## src/rtl/tap_pkg.sv

```systemverilog
// Shared TAP definitions: state encodings, opcode values and widths.
// Optional IDCODE support is enabled elsewhere with the TAP_IDCODE_EN macro.
package tap_pkg;

  localparam int STATE_W = 4;

  typedef enum logic [STATE_W-1:0] {
    TLR      = 4'hF,
    RTI      = 4'hC,
    SEL_DR   = 4'h7,
    CAP_DR   = 4'h6,
    SH_DR    = 4'h2,
    EX1_DR   = 4'h1,
    PAUSE_DR = 4'h3,
    EX2_DR   = 4'h0,
    UPD_DR   = 4'h5,
    SEL_IR   = 4'h4,
    CAP_IR   = 4'hE,
    SH_IR    = 4'hA,
    EX1_IR   = 4'h9,
    PAUSE_IR = 4'hB,
    EX2_IR   = 4'h8,
    UPD_IR   = 4'hD
  } tap_state_e;

  // Opcode values; the controller sizes them to IRLEN (EXTEST is all 0, BYPASS all 1).
  localparam int OPC_EXTEST = 0;
  localparam int OPC_SAMPLE = 1;
  localparam int OPC_IDCODE = 2;

endpackage

```

## src/rtl/tap_fsm.sv

```systemverilog
// 16-state IEEE 1149.1 TAP state machine: state register plus next-state logic.
module tap_fsm
  import tap_pkg::*;
(
  input  logic       CK,
  input  logic       RST,
  input  logic       TMS,
  output tap_state_e State
);

  tap_state_e next_state;

  // NOTE: sequential state uses non-blocking assignments so every register samples pre-edge values.
  always_ff @(posedge CK) begin
    if (RST) State <= TLR;
    else     State <= next_state;
  end

  // NOTE: next_state is defaulted first so no path through the case can infer a latch.
  always_comb begin
    next_state = State;
    case (State)
      TLR:      next_state = TMS ? TLR    : RTI;
      RTI:      next_state = TMS ? SEL_DR : RTI;
      SEL_DR:   next_state = TMS ? SEL_IR : CAP_DR;
      CAP_DR:   next_state = TMS ? EX1_DR : SH_DR;
      SH_DR:    next_state = TMS ? EX1_DR : SH_DR;
      EX1_DR:   next_state = TMS ? UPD_DR : PAUSE_DR;
      PAUSE_DR: next_state = TMS ? EX2_DR : PAUSE_DR;
      EX2_DR:   next_state = TMS ? UPD_DR : SH_DR;
      UPD_DR:   next_state = TMS ? SEL_DR : RTI;
      SEL_IR:   next_state = TMS ? TLR    : CAP_IR;
      CAP_IR:   next_state = TMS ? EX1_IR : SH_IR;
      SH_IR:    next_state = TMS ? EX1_IR : SH_IR;
      EX1_IR:   next_state = TMS ? UPD_IR : PAUSE_IR;
      PAUSE_IR: next_state = TMS ? EX2_IR : PAUSE_IR;
      EX2_IR:   next_state = TMS ? UPD_IR : SH_IR;
      UPD_IR:   next_state = TMS ? SEL_DR : RTI;
      default:  next_state = TLR;
    endcase
  end

endmodule

```

## src/rtl/tap_controller.sv

```systemverilog
// TAP controller driving the boundary-scan register control pins (ShiftDR/ClockDR/UpdateDR/Mode).
// Define TAP_IDCODE_EN to add the 32-bit IDCODE data register and opcode.
module tap_controller
  import tap_pkg::*;
#(
  parameter int IRLEN  = 4,
  parameter int BSRLEN = 8
`ifdef TAP_IDCODE_EN
  ,
  parameter logic [31:0] IDCODE_VAL = 32'h0000_1001
`endif
) (
  input  logic             CK,
  input  logic             RST,
  input  logic             TMS,
  input  logic             TDI,
  input  logic             BSR_SO,
  output logic             SI,
  output logic             TDO,
  output logic             TDO_EN,
  output logic             ShiftDR,
  output logic             ClockDR,
  output logic             UpdateDR,
  output logic             Mode,
  output logic [IRLEN-1:0] IR,
  output logic [3:0]       State
);

  localparam logic [IRLEN-1:0] OP_EXTEST = IRLEN'(OPC_EXTEST);
  localparam logic [IRLEN-1:0] OP_SAMPLE = IRLEN'(OPC_SAMPLE);
  localparam logic [IRLEN-1:0] OP_BYPASS = '1;
`ifdef TAP_IDCODE_EN
  localparam logic [IRLEN-1:0] OP_IDCODE = IRLEN'(OPC_IDCODE);
  localparam logic [IRLEN-1:0] IR_RESET  = OP_IDCODE;
`else
  localparam logic [IRLEN-1:0] IR_RESET  = OP_BYPASS;
`endif

  if (IRLEN < 2 || BSRLEN < 1) begin : g_bad_params
    $error("tap_controller: IRLEN must be >= 2 and BSRLEN >= 1");
  end

  tap_state_e       state;
  logic [IRLEN-1:0] ir_q;
  logic [IRLEN-1:0] irs_q;
  logic             bypass_q;
  logic             bsr_sel;
  logic             id_sel;
  logic             id_tdo;
  logic             tlr_load;

  tap_fsm u_fsm (
    .CK    (CK),
    .RST   (RST),
    .TMS   (TMS),
    .State (state)
  );

  assign bsr_sel  = (ir_q == OP_EXTEST) || (ir_q == OP_SAMPLE);
  // SEL_IR with TMS=1 is the only way into TLR, so this covers both entering and staying there.
  assign tlr_load = (state == TLR) || (state == SEL_IR && TMS);

  always_ff @(posedge CK) begin
    if (RST) begin
      ir_q     <= IR_RESET;
      irs_q    <= OP_BYPASS;
      bypass_q <= 1'b0;
    end else begin
      if (tlr_load) begin
        ir_q  <= IR_RESET;
        irs_q <= OP_BYPASS;
      end else begin
        case (state)
          CAP_IR:  irs_q <= OP_SAMPLE;
          SH_IR:   irs_q <= {TDI, irs_q[IRLEN-1:1]};
          UPD_IR:  ir_q  <= irs_q;
          default: ;
        endcase
      end
      if (state == CAP_DR)
        bypass_q <= 1'b0;
      else if (state == SH_DR && !bsr_sel && !id_sel)
        bypass_q <= TDI;
    end
  end

`ifdef TAP_IDCODE_EN
  logic [31:0] id_q;

  if (IDCODE_VAL[0] != 1'b1) begin : g_bad_idcode
    $error("tap_controller: IDCODE_VAL bit 0 must be 1");
  end

  assign id_sel = (ir_q == OP_IDCODE);
  assign id_tdo = id_q[0];

  always_ff @(posedge CK) begin
    if (RST)
      id_q <= IDCODE_VAL;
    else if (id_sel && state == CAP_DR)
      id_q <= IDCODE_VAL;
    else if (id_sel && state == SH_DR)
      id_q <= {TDI, id_q[31:1]};
  end
`else
  assign id_sel = 1'b0;
  assign id_tdo = 1'b0;
`endif

  always_comb begin
    TDO = 1'b0;
    case (state)
      SH_IR: TDO = irs_q[0];
      SH_DR: begin
        if (bsr_sel)     TDO = BSR_SO;
        else if (id_sel) TDO = id_tdo;
        else             TDO = bypass_q;
      end
      default: ;
    endcase
  end

  assign SI       = TDI;
  assign TDO_EN   = (state == SH_IR) || (state == SH_DR);
  assign ShiftDR  = (state == SH_DR);
  assign ClockDR  = bsr_sel && (state == CAP_DR || state == SH_DR);
  assign UpdateDR = bsr_sel && (state == UPD_DR);
  assign Mode     = (ir_q == OP_EXTEST);
  assign IR       = ir_q;
  assign State    = state;

endmodule

```

## config.mk

```make
export PLATFORM = asap7
export DESIGN_NAME = tap_controller
export DESIGN_NICKNAME = d
export VERILOG_FILES = /design/src/rtl/tap_pkg.sv /design/src/rtl/tap_fsm.sv /design/src/rtl/tap_controller.sv
export SDC_FILE = /design/constraint.sdc
export NUM_CORES = 1
export LEC_CHECK = 0
export BUFFER_PORTS_ARGS = -buffer_cell BUFx3_ASAP7_75t_R
export CAP_MARGIN = 20
export CORE_MARGIN = 0.75
export CORE_UTILIZATION = 57
export CORNER = WC
export DETAILED_ROUTE_END_ITERATION = 16
export PLACE_DENSITY = 0.84
export SLEW_MARGIN = 10
export SYNTH_ARGS = -nofsm -noshare
export SYNTH_HDL_FRONTEND = slang
export SYNTH_HIERARCHICAL = 1
export SYNTH_MINIMUM_KEEP_SIZE = 0
export SYNTH_SLANG_ARGS = --single-unit
```

## constraint.sdc

```tcl
# times in ps, capacitances in fF
create_clock -name CK -period 978 [get_ports CK]
set_input_delay 97.8 -clock CK [delete_from_list [all_inputs] [get_ports CK]]
set_output_delay 97.8 -clock CK [all_outputs]
set_load 0.5 [all_outputs]
```

==> flow_results.org, run 1 <==
** Outcome
- The run finished with clean final reports.

** Worst setup path
- Critical path destination :: TDO
- Endpoint kind of the worst setup timing path :: primary output
- The number of cells on the worst reg-to-reg path is 5.
- Crit path launch type :: flip-flop
- Worst reg2reg startpoint :: u_fsm/State[3]
- Required time of the critical path :: roughly 880 ps
- Worst setup path class :: reg -> out
- Worst flop-to-flop path endpoint :: irs_q[1]
- In this run the worst path has a maximum fanout of 9.
- Worst reg-to-reg setup slack :: 596 ps
- Start point of the critical path :: u_fsm/State[0]
- At the worst endpoint, the arrival time is between 300 and 400 ps.

** Drt
- In this run, the number of DRC markers left after iteration 0 of detailed routing was 13.
- Post-DR vias/cell :: 6.01
- Total Routed Length :: slightly below 200 µm
- The first detailed-routing pass ran for 2 iterations.
- In the routed design, unresolved DRC markers number 0.
- The routed layout has between 800 and 900 vias.
- Routed wire per std cell :: 1.32 µm
- Post-detailed-route count of antenna-violating nets :: 0

** Final layout
- Number of nets in the layout :: 122
- Compared with the post-synthesis result, the final layout area differs by 20.7%.
- The number of antenna diodes in the final layout is 0.
- The finished cells cover 13.5 µm².
- Fraction of final layout cells with drive strength greater than 1 :: about 34%

** Global route
- Entering global routing, the biggest net connects 14 pins.
- The via count of the first global-routing pass was 843.
- Global-route congestion overflow total :: 0
- Global routing used 7.59% of the available tracks across all layers.
- Global-route wire length before repair :: 338 µm

** CTS
- In this run the deepest clock path goes through 2 buffers.
- The number of setup buffers added after CTS is 0.
- Clock Latency Late Sink :: 61 ps
- Clock tree synthesis found a total of 13 sinks.
- Clock-pin slew was measured on the worst setup and hold paths at 36 ps.
- Buffers inserted to repair hold after CTS numbered 0.
- In this run the number of H-tree levels came out at 1.
- In this run the clock root is driven by a BUFx2.
- TritonCTS clock tree :: done
- Cts bufs inserted :: 3
- Post-cts resize count :: 0

** Synth
- Avg Synthesized Cell Area :: around 0.11 µm²
- The number of different library cells used by synthesis comes to 27.
- The mapped netlist covers 11.2 µm².
- Synthesis produced 99 cells.
- The number of nets handed over by synthesis was 104.
- Among all flip-flop cells after synthesis, the most frequent one is DFFHQNx1.
- Ranked by total cell area, the synthesized netlist is headed by DFFHQNx1, AO21x1, NAND2x1.
- Synth Register Bits :: 13
- For this run, the register share of the synthesized area comes to about a third.
- DFFHQNx1 takes more of the synthesized area than any other cell.
- Area share of the largest cell type after synthesis :: roughly 34%
- During synthesis, Yosys emitted a total of 33 warnings.
- Share of synthesized registers carrying an async set or reset :: 0%

** STA
- Peak Freq :: ~2.0 GHz
- Final setup violating endpoints :: 0
- The number of failing hold endpoints at the final stage is 0.
- Ratio of final minimum period to clock period :: 50.3%
- Hold timing on the final database bottoms out at a slack of about 69 ps.
- Setup repair after global routing left no endpoint under its margin.
- The smallest clock period supported by the final layout is computed as 492 ps.
- Slew margin rel. :: between 60 and 70%
- Transition time at the pin with the least slew margin :: 123 ps
- Across the routed clock network, the largest skew measured is approximately 4.3 ps.
- Final max-slew violation count :: 0
- Summed over all failing endpoints, the final setup total negative slack is 0 ps.

** Floorplanning
- Initial Util :: approximately three fifths
- Io pins :: 20
- In this run the core area contains 16 standard-cell rows.
- From left edge to right edge, the die measures approximately 6 µm.
- The die is approximately 6 µm tall.
- Core outline area :: 18.9 µm²
- The floorplan step defined a die boundary enclosing roughly 35 µm².

** Pwr
- Across the VDD grid, the largest voltage drop is 761 µV.
- The analysis attributes to cell leakage a power of between 150 and 200 nW.
- Power Dens Cells :: 2180 mW/mm²

** Min path
- In this run the worst hold path is classified as in -> reg.
- In this run the most critical hold path is launched from RST.

** Place
- After detailed placement, the total cell area comes to 13.2 µm².
- At the end of routability-driven placement, the weighted congestion stood at 0.486.
- Total half-perimeter wirelength after legalization and detailed placement :: 153 µm
- Number of buffers added on ports :: 19

** Flow run
- Max-cap violations in this run came to 0.
-- placed cells by master, fill, tap and decap left out --
cell	count
AND2x2	3
AND3x1	5
AND3x2	1
AND4x1	3
AND4x2	1
AND5x1	2
AO21x1	14
AO221x1	2
BUFx2	4
BUFx3	19
DFFHQNx1	13
INVx1	12
INVx2	3
INVx3	2
INVx4	1
NAND2x1	11
NOR2x1	5
OA211x2	2
OA21x2	1
OAI21x1	2
OR2x2	2
OR3x1	4
OR3x2	1
OR4x1	1
OR5x1	2
-- worst min-delay path by stage --
| stage | to | slack [ps] | depth (start not counted) |
|---|---|---|---|
| 5_1_grt | u_fsm/State[2] | 68 | 3 |
| 3_5_place_dp | IR[2] | 108 | 2 |
| 3_3_place_gp | IR[2] | 105 | 2 |
| 2_1_floorplan | u_fsm/State[2] | 102 | 2 |
| 4_1_cts | u_fsm/State[2] | 68 | 3 |
| 6_report | u_fsm/State[2] | 69 | 3 |
-- cell usage after synthesis (all sizes together) (3+ instances only) --
cell type and instances:
AND3 6, NOR2 5, OR3 5, INV 18, AO21 14, NAND2 11
BUF 6, AND2 3, DFFHQN 13, AND4 4
-- worst max-delay path, cell delays in order (launching register included) --
cell,delay (ps)
DFFHQNx1,106
INVx1,64
INVx2,36
AND3x1,40
OA211x2,59
BUFx3,28
-- power breakdown --
group	internal [mW]	total (mW)	switching, mW
combinational	0.00353	0.00788	0.00423
clock	0.00323	0.00716	0.00393
sequential	0.0134	0.0145	0.000997
total	0.0202	0.0295	0.00915
-- registers in the layout, summed over array words and instances, names as in the netlist --
name and cells:
irs_q 4, u_fsm/State 4, bypass_q 1, IR 4
-- kinds of logic (layout without fill, tap and decap cells) --
kind of cell | after synthesis | in the layout | share of synthesized area (%)
compound gates | 21 | 21 | 18.6
simple gates | 41 | 41 | 34.1
flops | 13 | 13 | 33.9
buf+inv | 24 | 41 | 13.4
-- through the flow --
stage	instances	worst slack, ps	utilization, %	total power, mW
floorplan	99	560	-	0.0213
global placement	144	568	70.0	0.0227
detailed placement	144	563	70.0	0.0228
CTS	148	489	71.5	0.0295
global route	148	473	71.5	0.0305
finish	148	486	71.5	0.0295
-- layout make-up --
class                           instances  area (µm²)
Clock buffer                            4       0.292
Fill cell                             129        5.38
Inverter                               18       0.933
Multi-Input combinational cell         62        5.90
Sequential cell                        13        3.79
Tap cell                               32       0.933
Timing Repair Buffer                   19        1.66
-- per-layer routing --
| layer | up-vias | track usage [%] | routed length (µm) |
|---|---|---|---|
| M5 | 0 | 3.72 | 7 |
| M6 | 0 | 0 | 0 |
| M2 | 444 | 18.4 | 80 |
| M3 | 67 | 13.2 | 88 |
| M7 | - | 0 | 0 |
| M1 | 366 | - | - |
| M4 | 12 | 2.09 | 19 |
Power figures use the tool's default switching activity.
==> inputs of run 2 (changes only) <==
--- a/config.mk
+++ b/config.mk
@@ -8,10 +8,10 @@
 export BUFFER_PORTS_ARGS = -buffer_cell BUFx3_ASAP7_75t_R
 export CAP_MARGIN = 20
 export CORE_MARGIN = 0.75
-export CORE_UTILIZATION = 57
+export CORE_UTILIZATION = 48
 export CORNER = WC
 export DETAILED_ROUTE_END_ITERATION = 16
-export PLACE_DENSITY = 0.84
+export PLACE_DENSITY = 0.76
 export SLEW_MARGIN = 10
 export SYNTH_ARGS = -nofsm -noshare
 export SYNTH_HDL_FRONTEND = slang
==> constraint.sdc (replaced) <==
# times in ps, capacitances in fF
create_clock -name CK -period 440 [get_ports CK]
set_input_delay 44 -clock CK [delete_from_list [all_inputs] [get_ports CK]]
set_output_delay 44 -clock CK [all_outputs]
set_load 0.5 [all_outputs]
==> run 2 against run 1 <==
  * Critical path type unchanged
  * Sequential power grew 120%
  * Clock skew is 2.0 ps higher
  * Register-to-register slack got worse by 540 ps
  * Wire length is 7.2% higher
==> flow_results.org, run 2 (synthesis results as in run 1) <==
** Outcome
- Result of the run :: completed

** STA
- Dividing the final minimum period by the clock period gives between 90% and 100%.
- The measured slew at the worst slew-check pin is 124 ps (+0.233 ps).
- The worst-case hold slack came to 15.0 ps (-53.6 ps).
- Setup repair after global routing left no endpoint under its margin.
- For the finished layout, the period the worst path requires is between 400 and 500 ps.
- Slew margin rel. :: 61.3% (-0.073 points)
- Peak Freq :: 2.36 GHz
- The final setup violation count came to 0 (unchanged).
- The final worst-path setup slack came to 15.4 ps (-470 ps).
- Post-route setup TNS :: 0 ps (unchanged)
- Setup Skew :: 6.30 ps (+1.96 ps)
- The final max-slew violation count was 0 (unchanged).
- The number of failing hold endpoints at the final stage came to 0 (unchanged).

** Final layout
- ANT cells :: 0 (unchanged)
- The fill cell instance count of the final layout came to 125 (-3.1%).
- Most frequent cells in the layout :: BUFx3, AO21x1, DFFHQNx1
- Area growth from synthesis to layout :: 22.5%
- The share of cells above drive strength 1 is 35.3% (+0.86 points).
- Area occupied by multi-input gates :: 5.90 µm² (unchanged)
- Register Area :: 3.79 µm² (unchanged)
- Final Core Density :: 62.2% (-9.3 points)
- The final layout net count is 122 (unchanged).
- Most common cell after layout, fill and taps aside :: BUFx3
- Final instance area :: 13.7 µm² (+1.5%)

** Pwr
- Power Dens Cells :: 5250 mW/mm² (+140%)
- Static Leak :: 176 nW (+2.1%)
- Peak supply drop :: 2450 µV (+220%)

** Floorplanning
- Vertical extent of the die :: 6.33 µm (+6.7%)
- The area of the die was 40.1 µm² (+14%).
- Initial Util :: 50.8% (-8.5 points)
- Die Span X :: 6.33 µm (+6.7%)
- Core outline area :: 22.1 µm² (+17%)
- The number of core rows came to 17 (+1).
- The number of primary I/O pins was 20 (unchanged).

** CTS
- Clock Latency Late Sink :: 64 ps (+3 ps)
- Number of buffers inserted to repair setup after CTS :: 0 (unchanged)
- The number of sinks on the clock net is 13 (unchanged).
- TritonCTS built the clock tree.
- The H-tree depth came to 1 (unchanged).
- Clk Tree Root Cell :: BUFx2
- Deepest clock path buffer count :: 2 (unchanged)
- Clock-pin slew reported for the worst setup and hold paths after clock tree synthesis :: 36 ps (about the same)
- Cts bufs inserted :: 3 (unchanged)

** Worst setup path
- The maximum fanout encountered on the critical timing path is 13 (+4).
- The delay of the slowest cell on the worst path came to 115 ps (+9 ps).
- The slowest stage of the critical path is the DFFHQNx1 cell.
- Endpoint kind of the worst setup timing path :: primary output
- The data arrival time at the worst-slack endpoint came to 381 ps (-14 ps).
- Cell chain of the critical path :: INVx3 -> INVx2 -> AND3x1 -> OA211x2 -> BUFx3
- STA classifies the critical path startpoint as a flip-flop.
- The data required time at the worst endpoint came to 396 ps (-484 ps).
- Worst setup path class :: reg -> out

** Global route
- Gr usage total :: 6.59% (-1.0 points)
- Grt peak-use layer :: M2
- Maximum number of pins on one net before global-route repair :: 14 (unchanged)
- M2 layer usage reported by global route :: 15.6% (-2.8 points)
- Global-route wire length before repair :: 344 µm (+1.8%)
- The global routing M4 resource utilization was 1.87% (-0.22 points).
- GR Layer Usage M3 :: 11.6% (-1.6 points)
- The via count of the first global-routing pass came to 828 (-1.8%).
- The aggregate global routing overflow is 0 (unchanged).

** Flow run
- The max-cap check violation count was 0 (unchanged).

** Drt
- The total DRC errors in the routed layout was 0 (unchanged).
- The first-pass iteration count of the detailed router came to 3 (+1).
- The wire length per cell after detailed routing was 1.39 µm (+5.8%).
- Post-DR vias/cell :: 5.94 (-1.1%)
- The violation count after the first detailed-route iteration is 17 (+4).
- The final antenna-violating net count came to 0 (unchanged).
- The vias after detailed routing was 891 (+0.22%).
- Total Routed Length :: 209 µm (+7.2%)

** Place
- The total of buffers placed on input and output ports is 19 (unchanged).
- The worst setup slack before clock tree synthesis came to 65.7 ps (-497 ps).
- The routability-driven placement congestion ratio is 0.468 (-3.8%).
- The cell area reported after detailed placement is 13.3 µm² (+0.44%).
- Total half-perimeter wirelength after legalization and detailed placement :: 149 µm (-2.2%)

** Min path
- The tightest min-delay check is of the in -> reg type.
-- run 2: layer usage --
layer / wire [µm] / share of wire (%)
M2: 91 / 44
M3: 95 / 45
M4: 13 / 6.2
M5: 9 / 4.3
M6: 0 / 0
M7: 0 / 0
-- run 2: final cells by class --
class / count / area share [%]
multi-input combinational: 62 / 43.0
tap: 34 / 7.23
timing repair buffer: 19 / 12.1
clock buffer: 4 / 3.08
sequential: 13 / 27.6
inverter: 18 / 6.91
-- run 2: worst paths after layout --
path	start	end	slack, ps	cells after the start
worst min-delay path	RST	u_fsm/State[2]	15	3
worst max register to register	u_fsm/State[3]	irs_q[1]	56	5
worst max-delay path	u_fsm/State[2]	TDO	15	5
worst min register to register	irs_q[2]	IR[2]	105	2
-- run 2: where the power goes --
group / internal, mW / switching [mW] / leakage, nW
Sequential: 0.0298 / 0.00230 / 42.5
Clock: 0.0129 / 0.00942 / 7.07
Combinational: 0.00785 / 0.00956 / 126
Total: 0.0505 / 0.0213 / 176
-- run 2: what timing repair did --
| action | in CTS | in global routing |
|---|---|---|
| setup endpoints to repair | 1 | 0 |
| hold buffers | 0 | 0 |
| resized for setup | 1 | 0 |
-- run 2: worst max-delay path, delay by kind of cell (launching register included) --
family	cells	cell delay, ps
AO/OA/AOI/OAI	1	59
buffers and inverters	3	104
flip-flops	1	115
AND/OR/NAND/NOR	1	38
-- run 2: per-stage QoR --
stage          total power [mW]  cells
2_1_floorplan            0.0471     99
6_report                 0.0720    150
3_3_place_gp             0.0503    146
4_1_cts                  0.0721    150
5_1_grt                  0.0739    150
3_5_place_dp             0.0504    146
